`src/rtl/instr_fetch_pkg.sv`:
```
// rtl/instr_fetch_pkg.sv - opcode, width and fetch-state definitions shared by fetch and decode
package instr_fetch_pkg;

    localparam int IW   = 9;
    localparam int OPW  = 4;
    localparam int PC_W = 10;

    localparam logic [OPW-1:0] OP_SHIFT = 4'd0;
    localparam logic [OPW-1:0] OP_BRZ   = 4'd1;
    localparam logic [OPW-1:0] OP_BRN   = 4'd2;
    localparam logic [OPW-1:0] OP_BRU   = 4'd3;
    localparam logic [OPW-1:0] OP_LD    = 4'd4;
    localparam logic [OPW-1:0] OP_ST    = 4'd5;
    localparam logic [OPW-1:0] OP_PUSH  = 4'd6;
    localparam logic [OPW-1:0] OP_POP   = 4'd7;
    localparam logic [OPW-1:0] OP_LDI   = 4'b1110;
    localparam logic [OPW-1:0] OP_DONE  = 4'b1111;

    typedef enum logic [1:0] {
        IDLE = 2'd0,
        RUN  = 2'd1,
        IMM  = 2'd2,
        HALT = 2'd3
    } fetch_state_t;

endpackage

```
`src/rtl/instr_fetch_pc_lut.sv`:
```
// rtl/instr_fetch_pc_lut.sv - combinational branch-target table, index to absolute PC
module pc_lut #(
    parameter int LUT_W = 5,
    parameter int PC_W  = 10
) (
    input  logic [LUT_W-1:0] i_idx,
    output logic [PC_W-1:0]  o_target
);

    // Unlisted indices fall back to PC 0 so a stray branch restarts the program.
    always_comb begin
        o_target = '0;
        case (i_idx)
            LUT_W'(0):  o_target = PC_W'(0);
            LUT_W'(1):  o_target = PC_W'(8);
            LUT_W'(2):  o_target = PC_W'(16);
            LUT_W'(3):  o_target = PC_W'(40);
            LUT_W'(4):  o_target = PC_W'(100);
            LUT_W'(5):  o_target = PC_W'(200);
            LUT_W'(6):  o_target = PC_W'(512);
            LUT_W'(7):  o_target = PC_W'(777);
            LUT_W'(31): o_target = PC_W'(1020);
            default:    o_target = '0;
        endcase
    end

endmodule

```
`src/rtl/instr_fetch.sv`:
```
// rtl/instr_fetch.sv - PC sequencer feeding the decoder: LDI prefix, LUT branches, halt
module instr_fetch #(
    parameter int PC_W  = 10,
    parameter int IW    = 9,
    parameter int OPW   = 4,
    parameter int LUT_W = 5,
    parameter int CNT_W = 16
) (
    input  logic             Clk,
    input  logic             Reset,
    input  logic             Start,
    input  logic             Branch,
    input  logic             Taken,
    input  logic [IW-1:0]    ImemData,
    output logic [PC_W-1:0]  ImemAddr,
    output logic [IW-1:0]    Instr,
    output logic             InstrValid,
    output logic             ldImmed,
    output logic             Done,
    output logic [CNT_W-1:0] CycleCount
);

    import instr_fetch_pkg::fetch_state_t;
    import instr_fetch_pkg::IDLE;
    import instr_fetch_pkg::RUN;
    import instr_fetch_pkg::IMM;
    import instr_fetch_pkg::HALT;
    import instr_fetch_pkg::OP_LDI;
    import instr_fetch_pkg::OP_DONE;

    fetch_state_t     r_state;
    logic [PC_W-1:0]  r_pc;
    logic             r_done;
    logic [CNT_W-1:0] r_cnt;

    logic [OPW-1:0]   w_opcode;
    logic [PC_W-1:0]  w_target;
    logic [PC_W-1:0]  w_pc_inc;
    logic [CNT_W-1:0] w_cnt_inc;

    assign w_opcode  = ImemData[IW-1 -: OPW];
    assign w_pc_inc  = r_pc + 1'b1;
    assign w_cnt_inc = (r_cnt == '1) ? r_cnt : r_cnt + 1'b1;

    pc_lut #(
        .LUT_W (LUT_W),
        .PC_W  (PC_W)
    ) u_pc_lut (
        .i_idx    (ImemData[LUT_W-1:0]),
        .o_target (w_target)
    );

    // Start outranks everything but Reset: it restarts from any state.
    always_ff @(posedge Clk) begin
        if (Reset) begin
            r_state <= IDLE;
            r_pc    <= '0;
            r_done  <= 1'b0;
            r_cnt   <= '0;
        end else if (Start) begin
            r_state <= IDLE;
            r_pc    <= '0;
            r_done  <= 1'b0;
            r_cnt   <= '0;
        end else begin
            case (r_state)
                IDLE: begin
                    r_state <= RUN;
                end
                RUN: begin
                    r_cnt <= w_cnt_inc;
                    if (w_opcode == OP_LDI) begin
                        r_pc    <= w_pc_inc;
                        r_state <= IMM;
                    end else if (w_opcode == OP_DONE) begin
                        r_done  <= 1'b1;
                        r_state <= HALT;
                    end else if (Branch && Taken) begin
                        r_pc <= w_target;
                    end else begin
                        r_pc <= w_pc_inc;
                    end
                end
                IMM: begin
                    r_cnt   <= w_cnt_inc;
                    r_pc    <= w_pc_inc;
                    r_state <= RUN;
                end
                default: begin
                    r_state <= HALT;
                end
            endcase
        end
    end

    assign ImemAddr   = r_pc;
    assign Instr      = ImemData;
    assign InstrValid = (r_state == RUN) || (r_state == IMM);
    assign ldImmed    = (r_state == IMM);
    assign Done       = r_done;
    assign CycleCount = r_cnt;

endmodule

```
`config.mk`:
```
export PLATFORM = ihp-sg13g2
export DESIGN_NAME = instr_fetch
export DESIGN_NICKNAME = d
export VERILOG_FILES = /design/src/rtl/instr_fetch_pkg.sv /design/src/rtl/instr_fetch_pc_lut.sv /design/src/rtl/instr_fetch.sv
export SDC_FILE = /design/constraint.sdc
export NUM_CORES = 1
export LEC_CHECK = 0
export ABC_CLOCK_PERIOD_IN_PS = 3660
export BUFFER_PORTS_ARGS = -buffer_cell sg13g2_buf_2
export CORE_MARGIN = 20
export CORE_UTILIZATION = 35
export DETAILED_ROUTE_END_ITERATION = 6
export GPL_TIMING_DRIVEN = 0
export HOLD_SLACK_MARGIN = 0.06
export PLACE_DENSITY = 0.61
export SLEW_MARGIN = 20
export SYNTH_ARGS = -nofsm -noshare
export SYNTH_HDL_FRONTEND = slang
export SYNTH_HIERARCHICAL = 1
export SYNTH_SLANG_ARGS = --single-unit
```
`constraint.sdc`:
```
create_clock -name Clk -period 3.66 [get_ports Clk]
set_input_delay 0.183 -clock Clk [delete_from_list [all_inputs] [get_ports Clk]]
set_output_delay 0.183 -clock Clk [all_outputs]
set_load 0.02 [all_outputs]
```
==> insert_results.sql, run 1 <==
INSERT INTO impl_metrics (metric_group, metric, value, unit) VALUES
('cells_and_area', 'multi_input_comb_area', '1720', 'um^2'),
('critical_path', 'critical_path.startpoint', 'r_state[1]', ''),
('yosys', 'seq_area_frac_synth', '41.9', '%'),
('clocking', 'h_tree_lvls', '3', ''),
('cells_and_area', 'insertedDiodeCount', '0', ''),
('global_routing', 'maximum_number_of_pins_on_one_net_before_global_route_repair', '9', ''),
('timing', 'slew_headroom', '85.1', '%'),
('yosys', 'synth.lib_cells_used.distinct', '29', ''),
('clocking', 'cts.clk_slew.worst_paths', '0.04', 'ns'),
('floorplan', 'core_region_area', '9250', 'um^2'),
('critical_path', 'cpPeakStageDelay', '0.36', 'ns'),
('global_routing', 'gr_ovfl_total', '0', ''),
('critical_path', 'crit-reg2reg-capture', 'CycleCount[13]', ''),
('cells_and_area', 'layout.nets', '353', ''),
('yosys', 'synth_top_cells_by_count', 'sg13g2_nor2_1, sg13g2_dfrbpq_1, sg13g2_buf_1, sg13g2_o21ai_1, sg13g2_a21oi_1', ''),
('critical_path', 'path_class', 'register to register', ''),
('detailed_routing', 'wire_per_inst', '21.2', 'um'),
('global_routing', 'initial_antenna_violation_count', '0', ''),
('timing', 'fin_tns_setup', '0', 'ns'),
('worst_hold_path', 'hp-class', 'primary input to register', ''),
('worst_hold_path', 'worstHoldStart', 'ImemData[5]', ''),
('yosys', 'cells_after_synth', '235', ''),
('floorplan', 'die_w', '138', 'um'),
('power_and_ir_drop', 'clockPowerShare', '26.2', '%'),
('timing', 'finalClockSkew', '0.00475', 'ns'),
('detailed_routing', 'detailedRoute.firstPassIterationCount', '4', ''),
('yosys', 'mappedNetlistArea', '3390', 'um^2'),
('power_and_ir_drop', 'switching_power', '0.000113', 'W'),
('clocking', 'clkLatencyLatePin', '0.22', 'ns'),
('job', 'max_cap_violations', '0', ''),
('critical_path', 'critical_path.max_fanout', '8', ''),
('detailed_routing', 'drc', '0', ''),
('worst_hold_path', 'hold-path-cell-count', '3', ''),
('timing', 'finalHoldViolations', '0', ''),
('cells_and_area', 'nFillCells', '588', ''),
('timing', 'grt_setup_unrepaired', 'no', ''),
('power_and_ir_drop', 'leakage', '321', 'nW'),
('detailed_routing', 'ant_nets', '0', ''),
('yosys', 'ys_top_cells_by_area', 'sg13g2_dfrbpq_1, sg13g2_nor2_1, sg13g2_xnor2_1, sg13g2_mux2_1, sg13g2_buf_1', ''),
('global_routing', 'grt_first_pass_wirelength', '11400', 'um'),
('clocking', 'cts_post_setup_buffers_inserted', '0', ''),
('global_routing', 'first_global_vias', '1910', ''),
('detailed_routing', 'number_of_vias_per_cell_after_detailed_routing', '5.39', ''),
('placement', 'place_congestion', '0.531', ''),
('placement', 'detailed_place_hpwl', '5730', 'um'),
('run_status', 'run_status', 'finished, final reports clean', ''),
('yosys', 'synth_warnings', '4', ''),
('power_and_ir_drop', 'sw_frac_of_total', '17.2', '%'),
('timing', 'setup_violations', '0', ''),
('critical_path', 'endpoint_kind', 'register', ''),
('floorplan', 'floorplan.tapcells', '0', ''),
('clocking', 'tritoncts', 'built', ''),
('placement', 'port_buffers', '51', ''),
('power_and_ir_drop', 'combPwrFrac', '8.0', '%'),
('floorplan', 'initial_utilization', '36.6', '%'),
('critical_path', 'timing.critical_path.cells', 'xor2_1 > buf_1 > nand4_1 > nor3_1 > xnor2_1 > nor2_1', ''),
('power_and_ir_drop', 'power.sequential.fraction', '65.8', '%'),
('power_and_ir_drop', 'power.density', '153', 'nW/um^2'),
('yosys', 'synth_seq_cells', '29', ''),
('timing', 'timing.final.crit_period', '1.45', 'ns'),
('timing', 'final.period_utilization', '39.5', '%'),
('critical_path', 'worstReg2RegStart', 'r_state[1]', ''),
('detailed_routing', 'detail_route.wirelength', '7220', 'um'),
('timing', 'worst_slew_pin_slew', '0.375', 'ns'),
('floorplan', 'chipHeight', '138', 'um'),
('clocking', 'max-clock-path-buffers', '2', ''),
('clocking', 'cts.sink_count', '29', ''),
('global_routing', 'track_usage', '5.30', '%'),
('power_and_ir_drop', 'cell_internal_pwr', '0.000544', 'W'),
('timing', 'fin_max_slew_vios', '0', ''),
('critical_path', 'worst-endpoint-required', '3.76', 'ns');
registers in the layout (all words and copies together) (netlist names):
signal      count
r_state         2
Done            1
CycleCount     16
ImemAddr       10
per-layer routing:
layer | share of wire, % | global-route usage, % | vias up | routed length (um)
Metal1 | - | - | 1007 | -
Metal2 | 54 | 13.2 | 800 | 3870
Metal3 | 45 | 8.57 | 25 | 3240
Metal4 | 1.5 | 0 | 0 | 109
Metal5 | 0 | 0 | - | 0
power groups by stage:
stage	clock network, W	registers (W)	logic [W]
after global routing	0.000193	0.000431	0.0000586
after floorplan	0	0.000437	0.0000296
after global placement	0	0.000437	0.0000487
final	0.000172	0.000432	0.0000527
after detailed placement	0	0.000437	0.0000525
after CTS	0.000182	0.000432	0.0000527
stage by stage:
stage | hold slack [ns] | instance area (um^2) | cells | setup WS, ns | utilization, %
floorplan | 0.296 | 3590 | 263 | 2.27 | -
global placement | 0.281 | 4060 | 314 | 2.14 | 43.8
detailed placement | 0.288 | 4160 | 328 | 2.20 | 44.9
CTS | 0.150 | 4300 | 340 | 2.19 | 46.5
global route | 0.166 | 4300 | 340 | 2.09 | 46.5
finish | 0.165 | 4300 | 340 | 2.21 | 46.5
layout by cell type, fill, tap and decap left out, types with 2 or more instances in the layout:
cell / n
sg13g2_or2_1: 3
sg13g2_nand2b_1: 4
sg13g2_and4_1: 2
sg13g2_tiehi: 29
sg13g2_nand3_1: 7
sg13g2_buf_4: 10
sg13g2_nor4_1: 2
sg13g2_a221oi_1: 2
sg13g2_nand4_1: 8
sg13g2_inv_1: 16
sg13g2_nor2_1: 34
sg13g2_dfrbpq_1: 29
sg13g2_buf_2: 51
sg13g2_nor2b_1: 5
sg13g2_and3_1: 6
sg13g2_a21oi_1: 15
sg13g2_xnor2_1: 12
sg13g2_buf_1: 35
sg13g2_a22oi_1: 10
sg13g2_and2_1: 7
sg13g2_o21ai_1: 16
sg13g2_mux2_1: 9
sg13g2_nand2_1: 9
sg13g2_nor3_1: 13
area by class of cell:
cell class	count	area share [%]
Timing Repair Buffer	65	13.1
Multi-Input combinational cell	169	39.9
Clock buffer	9	3.04
Inverter	13	1.64
Buffer	22	3.88
Clock inverter	3	0.379
Tie cell	30	5.06
Sequential cell	29	33.0
worst max-delay path by stage:
stage	end	slack, ns	cells after the start
2_1_floorplan	CycleCount[10]	2.27	5
3_3_place_gp	CycleCount[10]	2.14	5
3_5_place_dp	CycleCount[12]	2.20	6
4_1_cts	CycleCount[12]	2.19	6
5_1_grt	CycleCount[15]	2.09	6
6_report	CycleCount[13]	2.21	6
worst max-delay path: cells and delay by family, from the launching register on:
kind	cells	cell delay (ns)
xor+xnor	2	0.31
buf+inv	1	0.19
flops	1	0.22
simple gates	3	0.60
logic make-up after synthesis:
group                     share of synthesized area, %
other                                            0.428
DFF                                               41.9
buffers and inverters                             7.01
muxes                                             4.82
xor gates and xnor gates                          5.57
AOI/OAI and AO/OA                                 12.4
and+or+nand+nor                                   27.9
Power figures use the tool's default switching activity.
==> run 2, diff against run 1 <==
--- a/config.mk
+++ b/config.mk
@@ -5,14 +5,15 @@
 export SDC_FILE = /design/constraint.sdc
 export NUM_CORES = 1
 export LEC_CHECK = 0
-export ABC_CLOCK_PERIOD_IN_PS = 3660
+export ABC_AREA = 1
+export ABC_CLOCK_PERIOD_IN_PS = 1300
 export BUFFER_PORTS_ARGS = -buffer_cell sg13g2_buf_2
 export CORE_MARGIN = 20
 export CORE_UTILIZATION = 35
 export DETAILED_ROUTE_END_ITERATION = 6
 export GPL_TIMING_DRIVEN = 0
 export HOLD_SLACK_MARGIN = 0.06
-export PLACE_DENSITY = 0.61
+export PLACE_DENSITY = 0.63
 export SLEW_MARGIN = 20
 export SYNTH_ARGS = -nofsm -noshare
 export SYNTH_HDL_FRONTEND = slang
==> constraint.sdc (replaced) <==
create_clock -name Clk -period 1.3 [get_ports Clk]
set_input_delay 0.065 -clock Clk [delete_from_list [all_inputs] [get_ports Clk]]
set_output_delay 0.065 -clock Clk [all_outputs]
set_load 0.02 [all_outputs]
==> insert_results.sql, run 2 <==
INSERT INTO impl_metrics (metric_group, metric, value, unit) VALUES
('critical_path', 'crit_top_cell', 'sg13g2_nor3_2', ''),
('floorplan', 'core_region_area', '9160', 'um^2'),
('yosys', 'synth_top_cell_area_share', '42.7', '%'),
('critical_path', 'timing.critical_path.cells', 'inv_4 > nor3_2 > nand4_1 > nor3_2 > nand4_1 > nor3_2 > nand3_1 > buf_2 > buf_2 > nand3_1 > nand2_1 > nor2_1', ''),
('timing', 'slew_headroom', '88.2', '%'),
('placement', 'port_buffers', '51', ''),
('placement', 'detailedPlace.worstSlack', '-0.806', 'ns'),
('floorplan', 'die_w', '138', 'um'),
('cells_and_area', 'finish.utilization', '49.5', '%'),
('power_and_ir_drop', 'power.total', '0.00198', 'W'),
('timing', 'final.period_utilization', '123', '%'),
('clocking', 'max-clock-path-buffers', '2', ''),
('yosys', 'synth_seq_cells', '29', ''),
('critical_path', 'cp.buffers_inverters', '3', ''),
('placement', 'placed_cells_incl_taps', '342', ''),
('yosys', 'synthMuxAreaShare', '0', '%'),
('cells_and_area', 'final_cells', '378', ''),
('worst_hold_path', 'hold-path-cell-count', '3', ''),
('yosys', 'synthXorXnorAreaFrac', '4.80', '%'),
('power_and_ir_drop', 'leakage', '304', 'nW'),
('detailed_routing', 'detailedRoute.firstPassIterationCount', '4', ''),
('clocking', 'clkLatencyLatePin', '0.22', 'ns'),
('clocking', 'h_tree_lvls', '3', ''),
('critical_path', 'path_class', 'register to register', ''),
('yosys', 'mappedNetlistArea', '3330', 'um^2'),
('clocking', 'tritoncts', 'built', ''),
('timing', 'timing.final.crit_period', '1.60', 'ns'),
('timing', 'worst_slew_pin_slew', '0.295', 'ns'),
('run_status', 'failing_checks', 'negative setup slack', ''),
('floorplan', 'floorplan.tapcells', '0', ''),
('floorplan', 'number_of_placement_rows', '25', ''),
('cells_and_area', 'largest_reg_flops', '16', ''),
('clocking', 'cts.clk_slew.worst_paths', '0.04', 'ns'),
('clocking', 'cts.sink_count', '29', ''),
('detailed_routing', 'metal4WireLength', '132', 'um'),
('yosys', 'synth_top_flop_cell', 'sg13g2_dfrbpq_1', ''),
('global_routing', 'maximum_number_of_pins_on_one_net_before_global_route_repair', '9', ''),
('yosys', 'synth_top_cells_by_count', 'sg13g2_nand2_1, sg13g2_nor2_1, sg13g2_inv_1, sg13g2_dfrbpq_1, sg13g2_nand3_1', ''),
('detailed_routing', 'ant_nets', '0', ''),
('global_routing', 'initial_antenna_violation_count', '0', ''),
('cells_and_area', 'final_cell_mix', 'sg13g2_buf_2, sg13g2_nand2_1, sg13g2_buf_1, sg13g2_inv_1, sg13g2_nor2_1', ''),
('critical_path', 'worst_path_dominant_cell_family', 'simple AND/OR/NAND/NOR gates', ''),
('floorplan', 'initial_utilization', '36.3', '%'),
('yosys', 'synthMostInstantiatedCell', 'sg13g2_nand2_1', ''),
('timing', 'fin_tns_setup', '-3.98', 'ns'),
('yosys', 'fraction_of_the_mapped_netlist_area_in_compound_gates', '11.7', '%'),
('global_routing', 'grt_first_pass_wirelength', '10800', 'um'),
('cells_and_area', 'insertedDiodeCount', '0', ''),
('cells_and_area', 'layout.cells.most_common', 'sg13g2_buf_2', ''),
('yosys', 'ys_top_cells_by_area', 'sg13g2_dfrbpq_1, sg13g2_nand2_1, sg13g2_nor2_1, sg13g2_nand3_1, sg13g2_inv_1', ''),
('cells_and_area', 'ratio_of_cells_with_drive_above_1_in_the_final_layout', '29.6', '%'),
('clocking', 'tritoncts.num_buffers', '9', ''),
('global_routing', 'first_global_vias', '1801', ''),
('critical_path', 'cpPeakStageDelay', '0.21', 'ns'),
('detailed_routing', 'top_signal_layer_used', 'Metal5', ''),
('yosys', 'synthesis.area_per_instance', '13.1', 'um^2'),
('floorplan', 'chipHeight', '138', 'um'),
('cells_and_area', 'layout.nets', '387', ''),
('cells_and_area', 'layout-area-overhead-vs-synth', '36.1', '%'),
('critical_path', 'worst-endpoint-required', '1.40', 'ns'),
('timing', 'finalClockSkew', '0.00807', 'ns'),
('critical_path', 'critical_path.max_fanout', '3', ''),
('timing', 'grt_setup_unrepaired', 'yes', ''),
('timing', 'max_freq', '0.627', 'GHz'),
('floorplan', 'io_pins', '52', ''),
('detailed_routing', 'wire_per_inst', '19.2', 'um'),
('detailed_routing', 'metal3WireLength', '2850', 'um'),
('timing', 'finalHoldViolations', '0', ''),
('job', 'max_cap_violations', '0', ''),
('floorplan', 'dieArea', '18900', 'um^2'),
('critical_path', 'cp.arrival', '1.69', 'ns'),
('power_and_ir_drop', 'max-vdd-ir-drop', '4380', 'uV'),
('yosys', 'yosys.area_share.simple', '30.6', '%'),
('power_and_ir_drop', 'power.density', '437', 'nW/um^2'),
('yosys', 'synth_warnings', '4', ''),
('detailed_routing', 'drt_iter0_markers', '90', ''),
('yosys', 'dominant_combinational_cell_family_by_area_after_synthesis', 'simple AND/OR/NAND/NOR gates', ''),
('detailed_routing', 'vias', '1875', ''),
('detailed_routing', 'number_of_vias_per_cell_after_detailed_routing', '4.96', ''),
('critical_path', 'endpoint_kind', 'register', ''),
('timing', 'worst_slack', '-0.296', 'ns'),
('critical_path', 'start_kind', 'register', ''),
('detailed_routing', 'detail_route.wirelength', '7270', 'um'),
('detailed_routing', 'drc', '0', ''),
('clocking', 'cts-root-buf', 'sg13g2_buf_4', ''),
('critical_path', 'cp_slowest_cell', 'sg13g2_dfrbpq_2', ''),
('yosys', 'cells_after_synth', '255', ''),
('yosys', 'seq_area_frac_synth', '42.7', '%'),
('critical_path', 'cp.depth', '12', ''),
('yosys', 'synth.lib_cells_used.distinct', '24', ''),
('placement', 'place_congestion', '0.534', ''),
('yosys', 'synthDominantAreaCellType', 'sg13g2_dfrbpq_1', ''),
('timing', 'fin_max_slew_vios', '0', ''),
('placement', 'detailed_place_hpwl', '5470', 'um'),
('timing', 'pins_over_their_fanout_limit', '0', ''),
('critical_path', 'rr_worst_depth', '12', ''),
('global_routing', 'gr_ovfl_total', '0', ''),
('run_status', 'run_status', 'finished, violations left', ''),
('global_routing', 'track_usage', '5.09', '%'),
('clocking', 'cts_hold_buffers', '0', ''),
('detailed_routing', 'drt-metal2-wl', '4280', 'um'),
('timing', 'setup_violations', '16', ''),
('worst_hold_path', 'hp-class', 'primary input to register', '');
## run 2: cell count changes after synthesis, moves of 8 or more
cell	previous run	this run
sg13g2_nand2_1	9	46
sg13g2_inv_1	13	32
sg13g2_nand3_1	7	20
sg13g2_nor3_1	13	1
sg13g2_a22oi_1	10	1
sg13g2_mux2_1	9	0
sg13g2_buf_1	21	13
## run 2: path summary, 6_finish.rpt
path            startpoint             to  slack, ns
min reg2reg     r_state[0]     r_state[1]       0.31
max          CycleCount[2]  CycleCount[1]      -0.30
min            ImemData[5]     r_state[0]       0.07
max reg2reg  CycleCount[2]  CycleCount[1]      -0.30
## run 2: per-stage QoR
step / hold WS [ns] / instance area, um^2
floorplan: 0.194 / 3540
global placement: 0.275 / 4010
detailed placement: 0.281 / 4060
CTS: 0.0636 / 4400
global route: 0.0615 / 4530
finish: 0.0703 / 4530
## run 2: power breakdown
part           switching [W]  internal, W  total [W]
sequential         0.0000110      0.00123    0.00124
clock               0.000241     0.000294   0.000536
combinational       0.000125    0.0000789   0.000204
total               0.000377      0.00160    0.00198
## run 2: cell families (layout without fill, tap and decap cells)
logic type,after synthesis,in the layout
DFF,29,29
buffers and inverters,50,145
AOI/OAI and AO/OA,39,39
other,2,30
xor gates and xnor gates,11,11
and+or+nand+nor,124,124
## run 2: layer usage
| layer | GRT usage [%] | vias to the layer above |
|---|---|---|
| Metal5 | 0 | - |
| Metal4 | 0 | 4 |
| Metal3 | 7.54 | 33 |
| Metal2 | 13.6 | 794 |
| Metal1 | - | 1044 |
## run 2: worst register-to-register path, delay by kind of cell (launching register included)
kind                   cells  stage delay [ns]
and+or+nand+nor            9             1.04
DFF                        1             0.21
buffers and inverters      3             0.22
## run 2: what timing repair did
action,4_1_cts,5_1_grt
endpoints found under the setup margin,23,27
setup buffers,16,7
pin swaps,10,10
gates resized for setup,10,27
## run 2: final cells by class
| type | instances | area [um^2] |
|---|---|---|
| sequential | 29 | 1430 |
| timing repair buffer | 79 | 724 |
| fill | 585 | 4630 |
| clock buffer | 13 | 160 |
| multi-input combinational | 174 | 1650 |
| inverter | 34 | 196 |
| buffer | 16 | 138 |
| clock inverter | 3 | 16.3 |
| tie | 30 | 218 |
